<file path="src/rtl/lc3b_pkg.sv">
// Shared LC-3b datapath constants and the write-back payload type.
package lc3b_pkg;

  localparam int unsigned DATA_W     = 16;
  localparam int unsigned REG_ADDR_W = 3;
  localparam int unsigned NUM_REGS   = 8;

  localparam int unsigned REQ_ALU  = 0;
  localparam int unsigned REQ_MEM  = 1;
  localparam int unsigned REQ_LINK = 2;
  localparam int unsigned NUM_REQ  = 3;

  localparam logic [REG_ADDR_W-1:0] R7 = 3'd7;

  typedef struct packed {
    logic [REG_ADDR_W-1:0] dr;
    logic [DATA_W-1:0]     data;
  } wb_req_t;

endpackage

</file>
<file path="src/rtl/regfile_wb_arbiter_rr_arbiter.sv">
// Round-robin arbiter: one-hot grant searched from the last winner + 1.
module rr_arbiter #(
  parameter int unsigned NUM_REQ = 3
) (
  input  logic               clk_i,
  input  logic               reset_i,
  input  logic [NUM_REQ-1:0] req_i,
  input  logic               accept_i,
  output logic [NUM_REQ-1:0] grant_o
);

  localparam int unsigned IDX_W = (NUM_REQ > 1) ? $clog2(NUM_REQ) : 1;

  logic [IDX_W-1:0] last_q, last_d;
  logic [IDX_W-1:0] idx;
  logic [IDX_W-1:0] gidx;
  logic             found;

  // Rotating priority search; the first valid requester after last wins.
  always_comb begin
    grant_o = '0;
    idx     = '0;
    gidx    = last_q;
    found   = 1'b0;
    for (int unsigned k = 1; k <= NUM_REQ; k++) begin
      idx = IDX_W'((32'(last_q) + k) % NUM_REQ);
      if (!found && req_i[idx]) begin
        found = 1'b1;
        gidx  = idx;
      end
    end
    if (found && !reset_i) grant_o[gidx] = 1'b1;
    last_d = accept_i ? gidx : last_q;
  end

  always_ff @(posedge clk_i) begin
    if (reset_i) last_q <= IDX_W'(NUM_REQ - 1);
    else         last_q <= last_d;
  end

endmodule

</file>
<file path="src/rtl/regfile_wb_arbiter.sv">
// Write-back port arbiter for the LC-3b register file with a per-register
// pending scoreboard for read-after-write hazard detection.
module regfile_wb_arbiter #(
  parameter int unsigned NUM_REQ    = 3,
  parameter int unsigned DATA_W     = 16,
  parameter int unsigned REG_ADDR_W = 3
) (
  input  logic                         clk_50,
  input  logic                         reset,
  input  logic [NUM_REQ-1:0]           req_valid,
  input  logic [NUM_REQ*REG_ADDR_W-1:0] req_dr,
  input  logic [NUM_REQ*DATA_W-1:0]    req_data,
  output logic [NUM_REQ-1:0]           req_ready,
  input  logic                         rsv_valid,
  input  logic [REG_ADDR_W-1:0]        rsv_dr,
  output logic                         rsv_ready,
  input  logic [REG_ADDR_W-1:0]        sr1,
  input  logic [REG_ADDR_W-1:0]        sr2,
  output logic                         sr1_busy,
  output logic                         sr2_busy,
  output logic [DATA_W-1:0]            rf_in,
  output logic [REG_ADDR_W-1:0]        rf_dr,
  output logic                         rf_ldreg
);

  import lc3b_pkg::*;

  localparam int unsigned NREG = 1 << REG_ADDR_W;

  logic [NUM_REQ-1:0]    grant;
  logic                  accept;
  logic [REG_ADDR_W-1:0] dr_arr   [NUM_REQ];
  logic [DATA_W-1:0]     data_arr [NUM_REQ];
  wb_req_t               sel;
  wb_req_t               wb_q, wb_d;
  logic                  ldreg_q, ldreg_d;
  logic [NREG-1:0]       pending_q, pending_d;
  logic                  rsv_accept;

  rr_arbiter #(
    .NUM_REQ (NUM_REQ)
  ) u_rr_arbiter (
    .clk_i    (clk_50),
    .reset_i  (reset),
    .req_i    (req_valid),
    .accept_i (accept),
    .grant_o  (grant)
  );

  assign req_ready = grant;
  assign accept    = |(req_valid & grant);

  for (genvar g = 0; g < NUM_REQ; g++) begin : g_unpack
    assign dr_arr[g]   = req_dr[g*REG_ADDR_W +: REG_ADDR_W];
    assign data_arr[g] = req_data[g*DATA_W +: DATA_W];
  end

  // Grant is one-hot, so the mux reduces to an OR of the selected lanes.
  always_comb begin
    sel = '0;
    for (int unsigned i = 0; i < NUM_REQ; i++) begin
      if (grant[i]) begin
        sel.dr   = dr_arr[i];
        sel.data = data_arr[i];
      end
    end
  end

  always_comb begin
    ldreg_d = accept;
    wb_d    = accept ? sel : wb_q;
  end

  // A register may be re-reserved on the very edge its previous write lands.
  assign rsv_ready  = !reset && (!pending_q[rsv_dr] || (ldreg_q && (wb_q.dr == rsv_dr)));
  assign rsv_accept = rsv_valid && rsv_ready;

  // Clear is applied first so a same-edge reservation of that register wins.
  always_comb begin
    pending_d = pending_q;
    if (ldreg_q)    pending_d[wb_q.dr] = 1'b0;
    if (rsv_accept) pending_d[rsv_dr]  = 1'b1;
  end

  always_ff @(posedge clk_50) begin
    if (reset) begin
      ldreg_q   <= 1'b0;
      wb_q      <= '0;
      pending_q <= '0;
    end else begin
      ldreg_q   <= ldreg_d;
      wb_q      <= wb_d;
      pending_q <= pending_d;
    end
  end

  assign rf_ldreg = ldreg_q;
  assign rf_dr    = wb_q.dr;
  assign rf_in    = wb_q.data;
  assign sr1_busy = pending_q[sr1];
  assign sr2_busy = pending_q[sr2];

endmodule

</file>
<file path="config.mk">
export PLATFORM = asap7
export DESIGN_NAME = regfile_wb_arbiter
export DESIGN_NICKNAME = d
export VERILOG_FILES = /design/src/rtl/lc3b_pkg.sv /design/src/rtl/regfile_wb_arbiter_rr_arbiter.sv /design/src/rtl/regfile_wb_arbiter.sv
export SDC_FILE = /design/constraint.sdc
export NUM_CORES = 1
export LEC_CHECK = 0
export BUFFER_PORTS_ARGS = -buffer_cell BUFx4_ASAP7_75t_R
export CAP_MARGIN = 25
export CORE_MARGIN = 1
export CORE_UTILIZATION = 35
export CORNER = BC
export CTS_CLUSTER_DIAMETER = 20
export DETAILED_ROUTE_END_ITERATION = 7
export PLACE_DENSITY = 0.69
export SETUP_SLACK_MARGIN = 20.0
export SLEW_MARGIN = 15
export SYNTH_ARGS = -nofsm -noshare
export SYNTH_HDL_FRONTEND = slang
export SYNTH_SLANG_ARGS = --single-unit
export TNS_END_PERCENT = 50
</file>
<file path="constraint.sdc">
# times in ps, capacitances in fF
create_clock -name clk_50 -period 240 [get_ports clk_50]
set_input_delay 48 -clock clk_50 [delete_from_list [all_inputs] [get_ports clk_50]]
set_output_delay 48 -clock clk_50 [all_outputs]
set_load 0.5 [all_outputs]
</file>
<file path="asap7_excerpts/config.mk">
# Excerpt of asap7/config.mk
# The design's config.mk overrides what is set with ?=.
export DONT_USE_CELLS          = *x1p*_ASAP7* *xp*_ASAP7*
export DONT_USE_CELLS          += SDF* ICG*
export PLACE_DENSITY ?= 0.60
export MIN_ROUTING_LAYER       ?= M2
export MIN_CLK_ROUTING_LAYER   ?= M4
export MAX_ROUTING_LAYER       ?= M7
</file>
<file path="asap7_excerpts/tech.lef">
# Excerpt of asap7/lef/asap7_tech_1x_201209.lef
LAYER M1
  TYPE ROUTING ;
  DIRECTION VERTICAL ;
  PITCH 0.036 ;
  WIDTH 0.018 ;
END M1
LAYER M2
  TYPE ROUTING ;
  DIRECTION HORIZONTAL ;
  WIDTH 0.018 ;
  PITCH 0.045 0.036 ;
END M2
LAYER M3
  TYPE ROUTING ;
  DIRECTION VERTICAL ;
  PITCH 0.036 ;
  WIDTH 0.018 ;
END M3
LAYER M4
  TYPE ROUTING ;
  DIRECTION HORIZONTAL ;
  PITCH 0.048 ;
  WIDTH 0.024 ;
END M4
LAYER M5
  TYPE ROUTING ;
  DIRECTION VERTICAL ;
  PITCH 0.048 ;
  WIDTH 0.024 ;
END M5
LAYER M6
  TYPE ROUTING ;
  DIRECTION HORIZONTAL ;
  PITCH 0.064 ;
  WIDTH 0.032 ;
END M6
LAYER M7
  TYPE ROUTING ;
  DIRECTION VERTICAL ;
  PITCH 0.064 ;
  WIDTH 0.032 ;
  TYPE ROUTING ;
  DIRECTION VERTICAL ;
END M7
# Excerpt of asap7/lef/asap7sc7p5t_28_R_1x_220121a.lef
SITE asap7sc7p5t
  CLASS CORE ;
  SIZE 0.054 BY 0.270 ;
END asap7sc7p5t
</file>
<file path="asap7_excerpts/setRC.tcl">
# Excerpt of asap7/setRC.tcl
# Resistance in kohm and capacitance in fF, per um of wire. Final timing uses extracted values instead.
set_layer_rc -layer M2 -resistance 4.62311E-02 -capacitance 1.84542E-01
set_layer_rc -layer M3 -resistance 3.63251E-02 -capacitance 1.53955E-01
set_layer_rc -layer M4 -resistance 2.03083E-02 -capacitance 1.89434E-01
set_layer_rc -layer M5 -resistance 1.93005E-02 -capacitance 1.71593E-01
set_layer_rc -layer M6 -resistance 1.18619E-02 -capacitance 1.76146E-01
set_layer_rc -layer M7 -resistance 1.25311E-02 -capacitance 1.47030E-01
set_wire_rc -signal -resistance 3.23151E-02 -capacitance 1.73323E-01
set_wire_rc -clock -resistance 5.13971E-02 -capacitance 1.44549E-01
</file>
<file path="asap7_excerpts/cells.lib">
/* Excerpt of the cell library that the flow read, with its values unchanged. Cells: for some kinds
   of gate, the type with the most total area after synthesis (run 1). Some cells of the worst setup
   path after layout (run 1) are included. Delay tables are given for some arcs of that path, cut to
   the rows and columns near its slews and loads. Where several tables fit an arc's edges, the
   slowest sets its delay; tables that set no delay on this path are left out. All files have the
   units and conditions of the first. Other cells, attributes and tables are omitted. */
/* asap7/lib/NLDM/asap7sc7p5t_AO_RVT_FF_nldm_211120.lib.gz */
library (asap7sc7p5t_AO_RVT_FF_nldm_211120) {
  delay_model : table_lookup;
  capacitive_load_unit (1,ff);
  leakage_power_unit : "1pW";
  time_unit : "1ps";
  voltage_unit : "1V";
  nom_temperature : 0;
  nom_voltage : 0.77;
  operating_conditions (PVT_0P77V_0C) {
    process : 1;
    temperature : 0;
    voltage : 0.77;
  }
  cell (AOI211x1_ASAP7_75t_R) {
    area : 0.17496;
    leakage_power () {
      value : 49.4074;
    }
    pin (Y) {
      direction : output;
      function : "(!A1 * !B * !C) + (!A2 * !B * !C)";
    }
    pin (A1) {
      direction : input;
      capacitance : 0.91577;
    }
    pin (A2) {
      direction : input;
      capacitance : 0.997;
    }
    pin (B) {
      direction : input;
      capacitance : 0.975073;
    }
    pin (C) {
      direction : input;
      capacitance : 1.05968;
    }
  }
}
/* asap7/lib/NLDM/asap7sc7p5t_INVBUF_RVT_FF_nldm_220122.lib.gz */
library (asap7sc7p5t_INVBUF_RVT_FF_nldm_211120) {
  lu_table_template (delay_template_7x7_x1) {
    variable_1 : input_net_transition;
    variable_2 : total_output_net_capacitance;
  }
  cell (BUFx4f_ASAP7_75t_R) {
    area : 0.11664;
    pin (Y) {
      direction : output;
      function : "A";
      timing () {
        related_pin : "A";
        timing_sense : positive_unate;
        timing_type : combinational;
        cell_rise (delay_template_7x7_x1) {
          index_1 ("5, 10, 20, 40");
          index_2 ("2.88, 5.76, 11.52");
          values ( \
            "12.3425, 14.6753, 18.7598", \
            "13.8758, 16.171, 20.2855", \
            "16.5135, 18.815, 22.9114", \
            "20.0382, 22.4149, 26.6022" \
          );
        }
      }
    }
    pin (A) {
      direction : input;
      capacitance : 1.08995;
    }
  }
  cell (INVx1_ASAP7_75t_R) {
    area : 0.04374;
    leakage_power () {
      value : 32.6162;
    }
    pin (Y) {
      direction : output;
      function : "!A";
    }
    pin (A) {
      direction : input;
      capacitance : 0.683716;
    }
  }
}
/* asap7/lib/NLDM/asap7sc7p5t_OA_RVT_FF_nldm_211120.lib.gz */
library (asap7sc7p5t_OA_RVT_FF_nldm_211120) {
  lu_table_template (delay_template_7x7_x1) {
    variable_1 : input_net_transition;
    variable_2 : total_output_net_capacitance;
  }
  cell (OA222x2_ASAP7_75t_R) {
    area : 0.17496;
    leakage_power () {
      value : 140.729;
    }
    pin (Y) {
      direction : output;
      function : "(A1 * B1 * C1) + (A1 * B1 * C2) + (A1 * B2 * C1) + (A1 * B2 * C2) + (A2 * B1 * C1) + (A2 * B1 * C2) + (A2 * B2 * C1) + (A2 * B2 * C2)";
    }
    pin (A1) {
      direction : input;
      capacitance : 0.652848;
    }
    pin (A2) {
      direction : input;
      capacitance : 0.609361;
    }
    pin (B1) {
      direction : input;
      capacitance : 0.608128;
    }
    pin (B2) {
      direction : input;
      capacitance : 0.56258;
    }
    pin (C1) {
      direction : input;
      capacitance : 0.611638;
    }
    pin (C2) {
      direction : input;
      capacitance : 0.578249;
    }
  }
  cell (OA31x2_ASAP7_75t_R) {
    area : 0.2187;
    pin (Y) {
      direction : output;
      function : "(A1 * B1) + (A2 * B1) + (A3 * B1)";
      timing () {
        related_pin : "B1";
        timing_sense : positive_unate;
        timing_type : combinational;
        when : "(A1 * A2 * !A3)";
        cell_fall (delay_template_7x7_x1) {
          index_1 ("10, 20");
          index_2 ("1.44, 2.88, 5.76");
          values ( \
            "20.6819, 23.3729, 27.7148", \
            "24.0233, 26.6975, 31.0408" \
          );
        }
      }
    }
    pin (A1) {
      direction : input;
      capacitance : 0.976859;
    }
    pin (A2) {
      direction : input;
      capacitance : 0.981166;
    }
    pin (A3) {
      direction : input;
      capacitance : 1.15869;
    }
    pin (B1) {
      direction : input;
      capacitance : 0.556164;
    }
  }
}
/* asap7/lib/NLDM/asap7sc7p5t_SIMPLE_RVT_FF_nldm_211120.lib.gz */
library (asap7sc7p5t_SIMPLE_RVT_FF_nldm_250407) {
  lu_table_template (delay_template_7x7) {
    variable_1 : input_net_transition;
    variable_2 : total_output_net_capacitance;
  }
  cell (NOR2x1_ASAP7_75t_R) {
    area : 0.08748;
    cell_leakage_power : 45.8729;
    leakage_power () {
      value : 45.8729;
    }
    pin (Y) {
      direction : output;
      function : "(!A * !B)";
      timing () {
        related_pin : "B";
        timing_sense : negative_unate;
        timing_type : combinational;
        cell_rise (delay_template_7x7) {
          index_1 ("5, 10");
          index_2 ("0.72, 1.44");
          values ( \
            "5.97304, 7.93538", \
            "7.35075, 9.4301" \
          );
        }
      }
    }
    pin (A) {
      direction : input;
      capacitance : 1.08944;
    }
    pin (B) {
      direction : input;
      capacitance : 1.10419;
    }
  }
  cell (OR4x1_ASAP7_75t_R) {
    area : 0.10206;
    pin (Y) {
      direction : output;
      function : "(A) + (B) + (C) + (D)";
      timing () {
        related_pin : "D";
        timing_sense : positive_unate;
        timing_type : combinational;
        cell_fall (delay_template_7x7) {
          index_1 ("5, 10, 20");
          index_2 ("1.44, 2.88, 5.76");
          values ( \
            "28.3551, 33.0621, 40.9857", \
            "29.148, 33.85, 41.7729", \
            "30.6621, 35.3639, 43.2724" \
          );
        }
      }
    }
    pin (A) {
      direction : input;
      capacitance : 0.65693;
    }
    pin (B) {
      direction : input;
      capacitance : 0.613645;
    }
    pin (C) {
      direction : input;
      capacitance : 0.612334;
    }
    pin (D) {
      direction : input;
      capacitance : 0.630443;
    }
  }
  cell (XNOR2x2_ASAP7_75t_R) {
    area : 0.16038;
    pin (Y) {
      direction : output;
      function : "(A * B) + (!A * !B)";
      timing () {
        related_pin : "B";
        timing_sense : negative_unate;
        timing_type : combinational;
        when : "!A";
        cell_fall (delay_template_7x7) {
          index_1 ("20, 40");
          index_2 ("1.44, 2.88");
          values ( \
            "27.6704, 30.2613", \
            "30.3133, 32.8804" \
          );
        }
      }
    }
    pin (A) {
      direction : input;
      capacitance : 1.08224;
    }
    pin (B) {
      direction : input;
      capacitance : 1.01434;
    }
  }
}
/* asap7/lib/NLDM/asap7sc7p5t_SEQ_RVT_FF_nldm_220123.lib */
library (asap7sc7p5t_SEQ_RVT_FF_nldm_220123) {
  lu_table_template (delay_template_7x7) {
    variable_1 : input_net_transition;
    variable_2 : total_output_net_capacitance;
  }
  cell (DFFHQNx1_ASAP7_75t_R) {
    area : 0.2916;
    leakage_power () {
      value : 150.698;
    }
    pin (QN) {
      direction : output;
      function : "IQN";
      timing () {
        related_pin : "CLK";
        timing_sense : non_unate;
        timing_type : rising_edge;
        cell_rise (delay_template_7x7) {
          index_1 ("10, 20");
          index_2 ("1.44, 2.88");
          values ( \
            "38.6193, 44.0722", \
            "41.225, 46.6707" \
          );
        }
      }
    }
    pin (CLK) {
      direction : input;
      capacitance : 0.52201;
    }
    pin (D) {
      direction : input;
      capacitance : 0.62135;
    }
    ff (IQN,IQNN) {
      clocked_on : "CLK";
      next_state : "!D";
    }
  }
}
</file>
Word-level counts from Yosys, hierarchy flattened. Index checks and enable logic that the tools add are counted.

Output and inout bits: 26. Register bits: 30. Input port bits: 72.

Reduce and logical (&&, ||, !) cells: 15. Mux-type cells: 30. Bitwise operators: 4. Eq/ne operators: 1. Add/subtract/negate cells: 3. Order comparisons: 11. Divide/modulo/power cells: 3.

Operator list (number): remainder unit 32 x 2 -> 32 bit (second input constant) (3); two-way mux 19 bit (3); less-than comparator 3 x 4 -> 1 bit (second input constant) (4); two-way mux 8 bit (2); less-than comparator 2 x 3 -> 1 bit (second input constant) (4); two-way mux 1 bit (12); binary-select mux 1 bit (select 3 bit) (3); logical AND 1 bit (9); bitwise AND 8 bit (1); inverter 8 bit (1); OR 8 bit (1); adder 2 x 2 -> 3 bit (second input constant) (2); binary-select mux 1 bit (select 2 bit) (3); demux 1 bit (select 3 bit) (2); >= comparator 3 x 1 -> 1 bit (second input constant) (2); two-way mux 2 bit (3); zero test 1 bit (4); adder 2 x 1 -> 3 bit (second input constant) (1); bitwise AND 3 bit (1); == test 3 bit (1); two-way mux 3 bit (1); OR reduction 3 bit (1); demux 1 bit (select 2 bit) (1); >= comparator 2 x 1 -> 1 bit (second input constant) (1); logical OR 1 bit (1).

Longest topological paths before layout. Gate-level depths: netlist (run 1).

Depth after elaboration: 19. Depth in mapped cells: 7. Depth with buffers taken out: 5.

Hierarchy. From an unflattened synthesis (run 1), not the netlist that was laid out.

Cell total of the unflattened synthesis: 276. Area total of the unflattened synthesis: 31.726 sq um.

By module, submodules not included: regfile_wb_arbiter (sequential area each 8.165 sq um, cells an instance 251, area an instance 28.927 sq um, instances 1); rr_arbiter (sequential area each 0.583 sq um, cells an instance 25, area an instance 2.799 sq um, instances 1).

Worst setup path after synthesis (run 1). Ideal clock, no wire load.

Path type: input to output. From: input rsv_dr[1]. To: output rsv_ready. Slack: 40.9 ps. Cell stages on the path: 5. Data required time: 192.0 ps. Arrival: 151.1 ps. Cells stage by stage: BUFx2 -> XNOR2x2 -> OR4x1 -> OA31x2 -> NOR2x1.

Cells in the longest elaborated chain, start to end: 5.

RTL lines: start: declaration (RTL line regfile_wb_arbiter.sv:15) `input logic [REG_ADDR_W-1:0] rsv_dr,`; binary-select mux 1 bit (select 3 bit) (RTL line regfile_wb_arbiter.sv:75) `assign rsv_ready = !reset && (!pending_q[rsv_dr] || (ldreg_q && (wb_q.dr == rsv_dr)));`; two-way mux 1 bit (implied by the code) (RTL line regfile_wb_arbiter.sv:75); zero test 1 bit (RTL line regfile_wb_arbiter.sv:75); logical OR 1 bit (*) (RTL line regfile_wb_arbiter.sv:75); logical AND 1 bit (*) (RTL line regfile_wb_arbiter.sv:75); end: declaration (RTL line regfile_wb_arbiter.sv:16) `output logic rsv_ready,`.

Every way passes the cells marked *; elsewhere a longest branch is shown, timed or not. The select of a mux whose other input is x is not followed.

Worst setup path after layout (run 1).
From: register wb_q, in the netlist rf_dr[2]. To: output rsv_ready.

Cells in the longest elaborated chain, start to end: 4.

RTL lines: start: declaration (RTL line regfile_wb_arbiter.sv:35) `wb_req_t wb_q, wb_d;`; start signal: assignment (RTL line regfile_wb_arbiter.sv:92) `wb_q <= wb_d;`; == test 3 bit (RTL line regfile_wb_arbiter.sv:75); logical AND 1 bit (RTL line regfile_wb_arbiter.sv:75); logical OR 1 bit (RTL line regfile_wb_arbiter.sv:75); logical AND 1 bit (RTL line regfile_wb_arbiter.sv:75).

Every way passes these cells.

Use of the excerpt's cells after synthesis (run 1).
Instances and area: DFFHQNx1 (number 30, total area 8.748 sq um); AOI211x1 (number 19, total area 3.324 sq um); INVx1 (number 76, total area 3.324 sq um); OA222x2 (number 19, total area 3.324 sq um); NOR2x1 (number 25, total area 2.187 sq um); XNOR2x2 (number 3, total area 0.481 sq um); OR4x1 (number 4, total area 0.408 sq um); BUFx4f (number 3, total area 0.350 sq um); OA31x2 (number 1, total area 0.219 sq um); types not in the excerpt (19) (number 119, total area 11.664 sq um); total (number 299, total area 34.030 sq um).

Cell delays on the worst setup path of the routed design (run 1). Loads are pin plus wire capacitance. Wire resistance can move a delay away from a plain table lookup.

Path type: register to output. Clock arrival at the launching flip-flop: 35.7 ps.

Arc by arc: DFFHQNx1 (arc CLK->QN, transitions rise->rise, wire delay to the input 0.0 ps, input transition 19.5 ps, load capacitance 2.32 fF, cell delay 44.3 ps, arrival at the output 80.0 ps); XNOR2x2 (arc B->Y, transitions rise->fall, wire delay to the input 0.3 ps, input transition 23.0 ps, load capacitance 0.82 fF, cell delay 26.9 ps, arrival at the output 107.3 ps); OR4x1 (arc D->Y, transitions fall->fall, wire delay to the input 0.1 ps, input transition 6.9 ps, load capacitance 1.69 fF, cell delay 29.4 ps, arrival at the output 136.8 ps); OA31x2 (arc B1->Y, transitions fall->fall, wire delay to the input 0.2 ps, input transition 15.3 ps, load capacitance 1.16 fF, cell delay 21.9 ps, arrival at the output 158.8 ps); NOR2x1 (arc B->Y, transitions fall->rise, wire delay to the input 0.1 ps, input transition 8.8 ps, load capacitance 1.10 fF, cell delay 8.1 ps, arrival at the output 167.0 ps); BUFx4f (arc A->Y, transitions rise->rise, wire delay to the input 0.0 ps, input transition 13.3 ps, load capacitance 0.68 fF, cell delay 13.0 ps, arrival at the output 180.0 ps).

Arrival: 180.1 ps. Data required time: 192.0 ps. Slack: 11.9 ps.

==> tab_implementation.tex, run 1 <==
\begin{tabular}{lr}
\hline
Metric & Value \\
\hline
\multicolumn{2}{l}{\textbf{Placed design}} \\
\quad Placed wire-length estimate & 605 um \\
\quad Final estimated routing congestion in global placement & 0.528 \\
\quad Count of placed standard cells including taps & 454 \\
\quad Worst setup slack before clock tree synthesis & 18.1 ps \\
\quad Number of buffers inserted by port buffering & 97 \\
\multicolumn{2}{l}{\textbf{Synthesis}} \\
\quad Library cells used by synthesis & 28 \\
\quad Net Count, Synth & 371 \\
\quad Dominant cells by area after synthesis & DFFHQNx1\_ASAP7\_75t\_R, AOI211x1\_ASAP7\_75t\_R, INVx1\_ASAP7\_75t\_R, OA222x2\_ASAP7\_75t\_R, OA21x2\_ASAP7\_75t\_R \\
\quad Library cell with the largest summed area after synthesis & DFFHQNx1\_ASAP7\_75t\_R \\
\quad Commonest register cell after synthesis & DFFHQNx1\_ASAP7\_75t\_R \\
\quad Top-count cell post-synth & INVx1\_ASAP7\_75t\_R \\
\quad Warnings from Yosys & 1 \\
\quad Yosys top cell area share & 25.7\% \\
\quad Asr flop ratio synth & 0\% \\
\quad Most numerous cell types in the synthesized netlist & INVx1\_ASAP7\_75t\_R, DFFHQNx1\_ASAP7\_75t\_R, NOR2x1\_ASAP7\_75t\_R \\
\quad Mean Syn Cell Area & 0.114 um2 \\
\quad Number of storage elements in the synthesis netlist & 30 \\
\quad Synthesized instance count & 299 \\
\quad Share of the yosys chip area belonging to registers & 25.7\% \\
\quad Post-Synthesis Cell Area & 34.0 um2 \\
\multicolumn{2}{l}{\textbf{Timing}} \\
\quad Worst Clk Skew & 2.28 ps \\
\quad Shortest period the worst path allows & 228 ps \\
\quad Hold\_ws & 31.3 ps \\
\quad Fmax & 4380 MHz \\
\quad Actual slew at the worst max-slew pin & 50.2 ps \\
\quad Setup TNS & 0 ps \\
\quad Number of failing hold endpoints at the final stage & 0 \\
\quad Number of setup violations in the final report & 0 \\
\quad Slew Limit Fails & 0 \\
\quad Minimum setup slack in the final design & 11.9 ps \\
\quad RSZ-0062 raised after global routing & yes \\
\quad Relative slew slack & 84.3\% \\
\quad Final Cycle Share & 95.0\% \\
\multicolumn{2}{l}{\textbf{Clock tree}} \\
\quad TritonCTS Buffers & 5 \\
\quad Total number of clock tree sinks & 30 \\
\quad Cell at the root of the clock tree & BUFx2\_ASAP7\_75t\_R \\
\quad Number of buffers on the longest clock path & 2 \\
\quad Clock network latency to the later pin of the worst-skew pair & 36 ps \\
\quad Clock transition at the registers of the reported paths & 20 ps \\
\quad Count of H-tree levels built during CTS & 2 \\
\quad Post-cts hold buffer count & 0 \\
\quad CTS tree & done \\
\multicolumn{2}{l}{\textbf{Worst setup path}} \\
\quad Cell chain of the critical path & XNOR2x2 > OR4x1 > OA31x2 > NOR2x1 > BUFx4f \\
\quad CP delay by family, top & flip-flops \\
\quad Launch instance of the worst register-to-register path & u\_rr\_arbiter.last\_q[1] \\
\quad Number of cells on the worst reg-to-reg path & 7 \\
\quad Worst-case register-to-register setup slack & 49 ps \\
\quad Endpoint arrival time on the critical path & 180 ps \\
\quad Critical Path Max Stage Delay & 44 ps \\
\quad Worst-path fanout max & 2 \\
\quad CP Data Required Time & 192 ps \\
\quad Startpoint kind of the worst setup timing path & flop \\
\quad Worst R2R End & rf\_in[15] \\
\quad Slowest CP cell & DFFHQNx1\_ASAP7\_75t\_R \\
\quad Number of buffer and inverter instances along the worst setup path & 1 \\
\quad Critical path capture point type & primary output \\
\quad Worst Setup Path Type & flop to primary output \\
\multicolumn{2}{l}{\textbf{Detailed routing}} \\
\quad M3 Wirelength & 353 um \\
\quad Wire length on M4 & 96 um \\
\quad Remaining DRCs & 0 \\
\quad Total wire length & 779 um \\
\quad DR iter-0 viols & 49 \\
\quad Post-route M2 wirelength & 288 um \\
\quad Final ANT Viol Nets & 0 \\
\quad Number of vias in the routed layout & 2,870 \\
\quad Routed wirelength normalized by instance count & 1.65 um \\
\quad Number of iterations in the first detailed-routing pass & 3 \\
\quad Detail-routed via count per cell & 6.09 \\
\multicolumn{2}{l}{\textbf{Floorplanning}} \\
\quad Initial cell density of the core & 35.6\% \\
\quad Die boundary height & 11.9 um \\
\quad Die footprint & 141 um2 \\
\quad Num rows & 36 \\
\quad Die width & 11.9 um \\
\quad I/O pins & 98 \\
\quad Area of the core region & 95.5 um2 \\
\multicolumn{2}{l}{\textbf{Finish}} \\
\quad Nets@finish & 471 \\
\quad Area growth from synthesis to layout & 36.7\% \\
\quad Final std cells w/o fill & 471 \\
\quad Share of post-route cells with drive strength above 1 & 50.1\% \\
\quad Number of antenna diodes & 0 \\
\multicolumn{2}{l}{\textbf{Power}} \\
\quad Power Internal & 0.366 mW \\
\quad Switching power summed over all nets & 0.157 mW \\
\quad Combinational Power Share & 39.5\% \\
\quad Power per standard cell area & 11,200 mW/mm2 \\
\quad Leakage power of the design & 27.9 nW \\
\quad Highest ir drop seen on vdd & 0.00263 V \\
\quad Switching share of total power & 30.0\% \\
\quad Relative contribution of the clock network to total power & 19.3\% \\
\quad Fraction of power consumed by sequential logic & 41.2\% \\
\multicolumn{2}{l}{\textbf{Status}} \\
\quad Status & finished clean \\
\multicolumn{2}{l}{\textbf{Job}} \\
\quad Max-capacitance violation count & 0 \\
\multicolumn{2}{l}{\textbf{Hold path}} \\
\quad Class of the most critical hold timing path & input port to flop \\
\quad Endpoint, Worst Hold & rf\_in[8] \\
\quad WHS Path Cells & 2 \\
\quad Min-delay src & reset \\
\multicolumn{2}{l}{\textbf{Global route}} \\
\quad Via count of the first global-routing pass & 2,915 \\
\quad Wire length of the first global-routing pass & 1280 um \\
\quad Largest net degree at the start of global routing & 25 \\
\quad Remaining global-route overflow & 0 \\
\quad Total Routing Usage GR & 7.08\% \\
\hline
\end{tabular}
[how the worst max path moves through the flow]
stage	cells after the start	slack, ps	from	endpoint
2_1_floorplan	5	41	rsv_dr[1]	rsv_ready
6_report	5	12	rf_dr[2]	rsv_ready
3_3_place_gp	7	19	rsv_dr[2]	rsv_ready
4_1_cts	5	9	rf_dr[0]	rsv_ready
3_5_place_dp	7	18	rsv_dr[2]	rsv_ready
5_1_grt	6	6	pending_q[2]	sr1_busy
[logic make-up (layout without fill, tap and decap cells)]
logic type      count (synthesis)  count (layout)  share of synthesized area (%)
compound gates                 93              93                           37.7
xor+xnor                        3               3                           1.41
buf+inv                       100             200                           16.0
flops                          30              30                           25.7
simple gates                   73              73                           19.2
[through the flow]
stage                     instance area (um2)  utilization (%)  total power, mW
after floorplan                          34.0                -            0.349
after global placement                   44.9             47.0            0.420
after detailed placement                 44.9             47.0            0.421
after CTS                                46.3             48.5            0.524
after global routing                     46.5             48.7            0.541
final                                    46.5             48.7            0.523
[sequential cells by signal, indices dropped and copies added (netlist names)]
name,flops
u_rr_arbiter.last_q,2
rf_ldreg,1
rf_in,16
pending_q,8
rf_dr,3
[placed cells by master, fill, tap and decap left out, types with 8 or more instances in the layout]
cell type,n
AND2x2_ASAP7_75t_R,8
AOI211x1_ASAP7_75t_R,19
BUFx3_ASAP7_75t_R,17
BUFx4_ASAP7_75t_R,93
DFFHQNx1_ASAP7_75t_R,26
INVx1_ASAP7_75t_R,76
NAND2x1_ASAP7_75t_R,14
NOR2x1_ASAP7_75t_R,25
OA211x2_ASAP7_75t_R,12
OA21x2_ASAP7_75t_R,22
OA222x2_ASAP7_75t_R,19
OR3x1_ASAP7_75t_R,10
[power groups by stage]
stage               clock, mW  combinational [mW]  sequential, mW
global route            0.108               0.216           0.216
CTS                     0.102               0.206           0.216
floorplan                   0               0.127           0.222
detailed placement          0               0.198           0.223
global placement            0               0.197           0.223
finish                  0.101               0.206           0.216
[timing repair]
item	in CTS	in global routing
gates cloned	0	0
endpoints found under the hold margin	0	0
setup buffers	9	1
pin swaps	13	10
resized for setup	7	4
endpoints found under the setup margin	6	6
[routing by layer]
metal | GRT usage [%] | vias to the layer above | share of wire, %
M1 | - | 1212 | -
M2 | 14.0 | 1453 | 37
M3 | 13.9 | 157 | 45
M4 | 4.68 | 48 | 12
M5 | 2.20 | 0 | 5.3
M6 | 0 | 0 | 0
M7 | 0 | - | 0
[layout make-up]
type	count	area, um2
clock buffers	7	0.510
fillers	502	49.0
repair buffers	116	11.8
multi-input cells	169	19.9
inverters	77	3.40
flip-flops and latches	30	8.81
well taps	72	2.10
Power figures use the tool's default switching activity.
==> inputs of run 2 (changes only) <==
--- a/config.mk
+++ b/config.mk
@@ -8,11 +8,11 @@
 export BUFFER_PORTS_ARGS = -buffer_cell BUFx4_ASAP7_75t_R
 export CAP_MARGIN = 25
 export CORE_MARGIN = 1
-export CORE_UTILIZATION = 35
+export CORE_UTILIZATION = 51
 export CORNER = BC
 export CTS_CLUSTER_DIAMETER = 20
 export DETAILED_ROUTE_END_ITERATION = 7
-export PLACE_DENSITY = 0.69
+export PLACE_DENSITY = 0.9
 export SETUP_SLACK_MARGIN = 20.0
 export SLEW_MARGIN = 15
 export SYNTH_ARGS = -nofsm -noshare
==> tab_implementation.tex, run 2 (synthesis gave the netlist of run 1 again) <==
\begin{tabular}{lr}
\hline
Metric & Value \\
\hline
\multicolumn{2}{l}{\textbf{Detailed routing}} \\
\quad Routed wirelength normalized by instance count & 1.72 um (+3.9\%) \\
\quad Wire length on M4 & 106 um (+10\%) \\
\quad DR iter-0 viols & 89 (+82\%) \\
\quad Total wire length & 775 um (-0.51\%) \\
\quad Number of vias in the routed layout & 2,907 (+1.3\%) \\
\quad Detail-routed via count per cell & 6.45 (+5.8\%) \\
\quad Final ANT Viol Nets & 0 (unchanged) \\
\quad Remaining DRCs & 0 (unchanged) \\
\quad Number of iterations in the first detailed-routing pass & 4 (+1) \\
\quad M3 Wirelength & 372 um (+5.4\%) \\
\quad Post-route M2 wirelength & 234 um (-19\%) \\
\multicolumn{2}{l}{\textbf{Floorplanning}} \\
\quad Initial cell density of the core & 53.7\% (+18 points) \\
\quad Num rows & 29 (-19\%) \\
\quad I/O pins & 98 (unchanged) \\
\quad Area of the core region & 63.4 um2 (-34\%) \\
\quad Die boundary height & 10.2 um (-14\%) \\
\quad Die footprint & 103 um2 (-26\%) \\
\quad Die width & 10.2 um (-14\%) \\
\multicolumn{2}{l}{\textbf{Timing}} \\
\quad Worst Clk Skew & 2.85 ps (+0.577 ps) \\
\quad Relative slew slack & 84.7\% (+0.39 points) \\
\quad Slew Limit Fails & 0 (unchanged) \\
\quad Shortest period the worst path allows & 233 ps (+4.90 ps) \\
\quad Setup TNS & 0 ps (unchanged) \\
\quad Fmax & 4290 MHz (-2.1\%) \\
\quad Final Cycle Share & 97.1\% (+2.0 points) \\
\quad RSZ-0062 raised after global routing & yes \\
\quad Number of setup violations in the final report & 0 (unchanged) \\
\quad Actual slew at the worst max-slew pin & 49.0 ps (-1.23 ps) \\
\quad Number of failing hold endpoints at the final stage & 0 (unchanged) \\
\multicolumn{2}{l}{\textbf{Worst setup path}} \\
\quad Number of cells on the worst reg-to-reg path & 6 (-1) \\
\quad Endpoint arrival time on the critical path & 185 ps (+5 ps) \\
\quad Critical Path Max Stage Delay & 52 ps (+8 ps) \\
\quad Number of buffer and inverter instances along the worst setup path & 1 (unchanged) \\
\quad Worst Setup Path Type & flop to primary output \\
\quad Critical path capture point type & primary output \\
\quad CP Data Required Time & 192 ps (about the same) \\
\quad Startpoint of the most critical setup path & pending\_q[7] \\
\quad Worst-case register-to-register setup slack & 50 ps (about the same) \\
\quad Worst-path fanout max & 4 (+2) \\
\quad Startpoint kind of the worst setup timing path & flop \\
\quad Launch instance of the worst register-to-register path & u\_rr\_arbiter.last\_q[0] \\
\quad CP delay by family, top & flip-flops \\
\quad Worst R2R End & rf\_in[4] \\
\quad Slowest CP cell & DFFHQNx2\_ASAP7\_75t\_R \\
\quad Cell chain of the critical path & NAND2x1 > OA211x2 > OR2x2 > OA31x2 > NOR2x1 > BUFx4f \\
\multicolumn{2}{l}{\textbf{Global route}} \\
\quad Via count of the first global-routing pass & 2,875 (-1.4\%) \\
\quad Global-route track usage on M2 & 17.8\% (+3.8 points) \\
\quad Most Crowded Layer GR & M3 \\
\quad GR Layer Usage M3 & 18.9\% (+5.0 points) \\
\quad Largest net degree at the start of global routing & 33 (+32\%) \\
\quad Total Routing Usage GR & 9.58\% (+2.5 points) \\
\quad Wire length of the first global-routing pass & 1250 um (-2.3\%) \\
\quad Grt M4 use & 6.00\% (+1.3 points) \\
\quad Remaining global-route overflow & 0 (unchanged) \\
\multicolumn{2}{l}{\textbf{Power}} \\
\quad Highest ir drop seen on vdd & 0.00337 V (+28\%) \\
\quad Leakage power of the design & 27.6 nW (-1.2\%) \\
\quad Power per standard cell area & 12,400 mW/mm2 (+10\%) \\
\multicolumn{2}{l}{\textbf{Finish}} \\
\quad Most frequent cells in the layout & BUFx4\_ASAP7\_75t\_R, INVx1\_ASAP7\_75t\_R, NOR2x1\_ASAP7\_75t\_R \\
\quad Nets@finish & 465 (-1.3\%) \\
\quad Share of post-route cells with drive strength above 1 & 49.9\% (-0.25 points) \\
\quad Final Util & 72.4\% (+24 points) \\
\quad Area growth from synthesis to layout & 34.9\% \\
\quad Max reg flops & 16 (unchanged) \\
\quad Commonest non-fill, non-tap cell in the layout & BUFx4\_ASAP7\_75t\_R \\
\quad Number of antenna diodes & 0 (unchanged) \\
\quad Filler cells & 331 (-34\%) \\
\multicolumn{2}{l}{\textbf{Clock tree}} \\
\quad Clock transition at the registers of the reported paths & 21 ps (+2 ps) \\
\quad Total number of clock tree sinks & 30 (unchanged) \\
\quad Clock network latency to the later pin of the worst-skew pair & 37 ps (about the same) \\
\quad Post-cts hold buffer count & 0 (unchanged) \\
\quad Number of buffers on the longest clock path & 2 (unchanged) \\
\quad TritonCTS Buffers & 5 (unchanged) \\
\quad Count of H-tree levels built during CTS & 2 (unchanged) \\
\quad Cell at the root of the clock tree & BUFx2\_ASAP7\_75t\_R \\
\quad CTS tree & done \\
\multicolumn{2}{l}{\textbf{Status}} \\
\quad Status & finished clean \\
\multicolumn{2}{l}{\textbf{Hold path}} \\
\quad WHS Path Cells & 2 (unchanged) \\
\quad Min-delay src & reset \\
\quad Endpoint, Worst Hold & rf\_dr[1] \\
\quad Class of the most critical hold timing path & input port to flop \\
\multicolumn{2}{l}{\textbf{Placed design}} \\
\quad Final estimated routing congestion in global placement & 0.609 (+15\%) \\
\quad Number of buffers inserted by port buffering & 97 (unchanged) \\
\quad Placed wire-length estimate & 617 um (+2.0\%) \\
\multicolumn{2}{l}{\textbf{Job}} \\
\quad Max-capacitance violation count & 0 (unchanged) \\
\hline
\end{tabular}
-- run 2: worst register-to-register path, stage delays in order (launching register included) --
cell,delay [ps]
DFFHQNx2_ASAP7_75t_R,51
INVx3_ASAP7_75t_R,8
OA211x2_ASAP7_75t_R,25
OR4x1_ASAP7_75t_R,30
BUFx3_ASAP7_75t_R,27
OA222x2_ASAP7_75t_R,27
AOI211x1_ASAP7_75t_R,11
-- run 2: worst max-delay path by stage --
stage | end | cells past startpoint
after floorplan | rsv_ready | 5
after global placement | rsv_ready | 7
after detailed placement | rsv_ready | 7
after CTS | rsv_ready | 5
after global routing | rsv_ready | 5
final | rsv_ready | 6
-- run 2: stage by stage --
step / hold WS [ps] / cell area, um2 / cells / setup slack, ps / power (mW)
2_1_floorplan: 41.7 / 34.0 / 299 / 40.9 / 0.349
3_3_place_gp: 42.8 / 44.4 / 439 / 18.2 / 0.418
3_5_place_dp: 43.4 / 44.4 / 439 / 17.2 / 0.420
4_1_cts: 22.4 / 45.5 / 448 / 5.02 / 0.565
5_1_grt: 20.8 / 45.9 / 451 / 1.12 / 0.584
6_report: 22.8 / 45.9 / 451 / 7.00 / 0.568
-- run 2: power by group --
part	switching, mW	total, mW	internal [mW]
combinational	0.0825	0.203	0.120
clock	0.0651	0.149	0.0840
sequential	0.0117	0.216	0.205
total	0.159	0.568	0.409
-- run 2: final cells by class --
type                    instances  area [um2]  share of cell area [%]
clock buffers                   7       0.831                    1.81
inverters                      77        3.40                    7.40
multi-input cells             169        19.9                    43.3
flip-flops and latches         30        8.84                    19.2
well taps                      58        1.69                    3.68
repair buffers                110        11.3                    24.5
-- run 2: repair_timing --
item | in CTS | in global routing
setup buffers | 2 | 3
pin swaps | 13 | 5
setup endpoints to repair | 6 | 6
gates resized for setup | 7 | 3
-- run 2: routing by layer --
layer  part of all wire [%]  vias up
M1                        -     1200
M6                        0        0
M3                       48      193
M5                      7.7        0
M7                        0        -
M4                       14       55
M2                       30     1459
==> inputs of run 3 (changes only) <==
--- a/config.mk
+++ b/config.mk
@@ -10,9 +10,10 @@
 export CORE_MARGIN = 1
 export CORE_UTILIZATION = 51
 export CORNER = BC
+export CTS_BUF_LIST = BUFx16f_ASAP7_75t_R
 export CTS_CLUSTER_DIAMETER = 20
 export DETAILED_ROUTE_END_ITERATION = 7
-export PLACE_DENSITY = 0.9
+export PLACE_DENSITY = 0.88
 export SETUP_SLACK_MARGIN = 20.0
 export SLEW_MARGIN = 15
 export SYNTH_ARGS = -nofsm -noshare
==> tab_implementation.tex, run 3 (synthesis gave the netlist of run 1 again) <==
\begin{tabular}{lr}
\hline
Metric & Value \\
\hline
\multicolumn{2}{l}{\textbf{Job}} \\
\quad Max-capacitance violation count & 0 (unchanged) \\
\multicolumn{2}{l}{\textbf{Timing}} \\
\quad Actual slew at the worst max-slew pin & 57.9 ps (+8.91 ps) \\
\quad Worst Clk Skew & 1.57 ps (-1.28 ps) \\
\quad Setup TNS & 0 ps (unchanged) \\
\quad Final Cycle Share & 91.8\% (-5.3 points) \\
\quad Fmax & 4540 MHz (+5.7\%) \\
\quad Shortest period the worst path allows & 220 ps (-12.6 ps) \\
\quad Hold\_ws & 40.1 ps (+17.3 ps) \\
\quad Number of failing hold endpoints at the final stage & 0 (unchanged) \\
\quad RSZ-0062 raised after global routing & yes \\
\quad Number of setup violations in the final report & 0 (unchanged) \\
\quad Relative slew slack & 81.9\% (-2.8 points) \\
\quad Slew Limit Fails & 0 (unchanged) \\
\multicolumn{2}{l}{\textbf{Worst setup path}} \\
\quad Worst-case register-to-register setup slack & 48 ps (about the same) \\
\quad Number of cells on the worst reg-to-reg path & 6 (unchanged) \\
\quad CP Data Required Time & 192 ps (about the same) \\
\quad Critical path depth in cells & 5 (-1) \\
\quad Worst Setup Path Type & flop to primary output \\
\quad Startpoint of the most critical setup path & rf\_dr[1] \\
\quad Launch instance of the worst register-to-register path & u\_rr\_arbiter.last\_q[0] \\
\quad CP delay by family, top & flip-flops \\
\quad Capture point of the worst path & rsv\_ready \\
\quad Critical path capture point type & primary output \\
\quad Cell chain of the critical path & XNOR2x2 > OR4x1 > OA31x2 > NOR2x1 > BUFx4f \\
\quad Startpoint kind of the worst setup timing path & flop \\
\quad Endpoint arrival time on the critical path & 172 ps (-13 ps) \\
\quad Critical Path Max Stage Delay & 41 ps (-11 ps) \\
\quad Worst R2R End & rf\_dr[1] \\
\quad Worst-path fanout max & 2 (-2) \\
\quad Slowest CP cell & DFFHQNx1\_ASAP7\_75t\_R \\
\quad Number of buffer and inverter instances along the worst setup path & 1 (unchanged) \\
\multicolumn{2}{l}{\textbf{Status}} \\
\quad Status & finished clean \\
\multicolumn{2}{l}{\textbf{Hold path}} \\
\quad WHS Path Cells & 2 (unchanged) \\
\quad Class of the most critical hold timing path & input port to flop \\
\multicolumn{2}{l}{\textbf{Clock tree}} \\
\quad Total number of clock tree sinks & 30 (unchanged) \\
\quad Clock network latency to the later pin of the worst-skew pair & 31 ps (-6 ps) \\
\quad TritonCTS Buffers & 5 (unchanged) \\
\quad Count of H-tree levels built during CTS & 2 (unchanged) \\
\quad Number of buffers on the longest clock path & 2 (unchanged) \\
\quad Cell at the root of the clock tree & BUFx16f\_ASAP7\_75t\_R \\
\quad Clock transition at the registers of the reported paths & 8 ps (-14 ps) \\
\quad CTS tree & done \\
\multicolumn{2}{l}{\textbf{Floorplanning}} \\
\quad Die width & 10.2 um (unchanged) \\
\quad Die footprint & 103 um2 (unchanged) \\
\quad Die boundary height & 10.2 um (unchanged) \\
\quad Initial cell density of the core & 53.7\% (unchanged) \\
\quad Num rows & 29 (unchanged) \\
\quad Area of the core region & 63.4 um2 (unchanged) \\
\quad I/O pins & 98 (unchanged) \\
\multicolumn{2}{l}{\textbf{Power}} \\
\quad Post-layout total power & 0.703 mW (+24\%) \\
\quad Leakage power of the design & 28.9 nW (+4.9\%) \\
\quad Highest ir drop seen on vdd & 0.00686 V (+100\%) \\
\quad Power per standard cell area & 15,000 mW/mm2 (+21\%) \\
\multicolumn{2}{l}{\textbf{Global route}} \\
\quad Largest net degree at the start of global routing & 29 (-12\%) \\
\quad Total Routing Usage GR & 9.41\% (-0.17 points) \\
\quad Remaining global-route overflow & 0 (unchanged) \\
\quad Wire length of the first global-routing pass & 1230 um (-2.2\%) \\
\quad Via count of the first global-routing pass & 2,934 (+2.1\%) \\
\multicolumn{2}{l}{\textbf{Detailed routing}} \\
\quad Number of vias in the routed layout & 2,907 (unchanged) \\
\quad Number of iterations in the first detailed-routing pass & 4 (unchanged) \\
\quad Post-route M2 wirelength & 240 um (+2.6\%) \\
\quad DR iter-0 viols & 65 (-27\%) \\
\quad M3 Wirelength & 352 um (-5.4\%) \\
\quad Total wire length & 767 um (-1.0\%) \\
\quad Routed wirelength normalized by instance count & 1.68 um (-2.1\%) \\
\quad Final ANT Viol Nets & 0 (unchanged) \\
\quad Detail-routed via count per cell & 6.38 (-1.1\%) \\
\quad Remaining DRCs & 0 (unchanged) \\
\quad Wire length on M4 & 111 um (+4.7\%) \\
\multicolumn{2}{l}{\textbf{Placed design}} \\
\quad Number of buffers inserted by port buffering & 97 (unchanged) \\
\quad Final estimated routing congestion in global placement & 0.599 (-1.6\%) \\
\quad Placed wire-length estimate & 607 um (-1.5\%) \\
\multicolumn{2}{l}{\textbf{Finish}} \\
\quad Number of antenna diodes & 0 (unchanged) \\
\quad Area of the multi-input gates & 19.8 um2 (-0.29\%) \\
\quad Nets@finish & 469 (+0.86\%) \\
\quad Area growth from synthesis to layout & 38.2\% \\
\quad Share of post-route cells with drive strength above 1 & 49.5\% (-0.38 points) \\
\quad Sequential cell area & 8.79 um2 (-0.50\%) \\
\quad Most frequent cells in the layout & BUFx4\_ASAP7\_75t\_R, INVx1\_ASAP7\_75t\_R, DFFHQNx1\_ASAP7\_75t\_R \\
\quad Filler cells & 323 (-2.4\%) \\
\quad Commonest non-fill, non-tap cell in the layout & BUFx4\_ASAP7\_75t\_R \\
\quad Max reg flops & 16 (unchanged) \\
\hline
\end{tabular}
==> run 3: stage by stage <==
step	instance area, um2	instances	utilization [%]	setup WS (ps)
after CTS	46.9	455	74.0	17.2
after detailed placement	44.5	441	70.2	18.0
after global routing	47.0	456	74.2	15.0
after floorplan	34.0	299	-	40.9
final	47.0	456	74.2	19.6
after global placement	44.5	441	70.2	18.9
==> run 3: worst register-to-register path, stage by stage, from the launching register on <==
cell	delay (ps)
DFFHQNx2_ASAP7_75t_R	50
INVx3_ASAP7_75t_R	8
OA211x2_ASAP7_75t_R	27
OR4x1_ASAP7_75t_R	29
BUFx3_ASAP7_75t_R	26
OA222x2_ASAP7_75t_R	28
AOI211x1_ASAP7_75t_R	10
==> run 3: cell type report <==
class / instances / area share [%]
clock buffers: 5 / 3.41
clock inverters: 3 / 0.341
inverters: 77 / 7.22
multi-input cells: 169 / 42.2
flip-flops and latches: 30 / 18.7
well taps: 58 / 3.60
repair buffers: 114 / 24.6
==> run 3: what timing repair did <==
| action | in CTS | in global routing |
|---|---|---|
| setup endpoints to repair | 3 | 5 |
| setup buffers | 6 | 1 |
| hold buffers | 0 | 0 |
| gates resized for setup | 4 | 2 |
| pin swaps | 6 | 7 |
==> run 3: power breakdown <==
| group | switching, mW | internal, mW | total, mW | leakage, nW |
|---|---|---|---|---|
| clock network | 0.0886 | 0.193 | 0.281 | 1.71 |
| registers | 0.0116 | 0.208 | 0.219 | 4.98 |
| logic | 0.0825 | 0.120 | 0.203 | 22.2 |
| total | 0.183 | 0.520 | 0.703 | 28.9 |
==> run 3: layer usage <==
layer  track usage, %  vias to the layer above  share of wire [%]
M2               17.7                     1451                 31
M6                  0                        0                  0
M4               6.33                       59                 14
M7                  0                        -                  0
M1                  -                     1209                  -
M3               17.8                      188                 46
M5               4.58                        0                8.2
==> run 3: worst min path at each step <==
stage                       startpoint  slack, ps      endpoint
after floorplan           pending_q[4]         42  pending_q[4]
after global placement    pending_q[4]         43  pending_q[4]
after detailed placement  pending_q[4]         43  pending_q[4]
after CTS                        reset         40     rf_in[14]
after global routing             reset         40     rf_in[11]
final                            reset         40      rf_in[3]
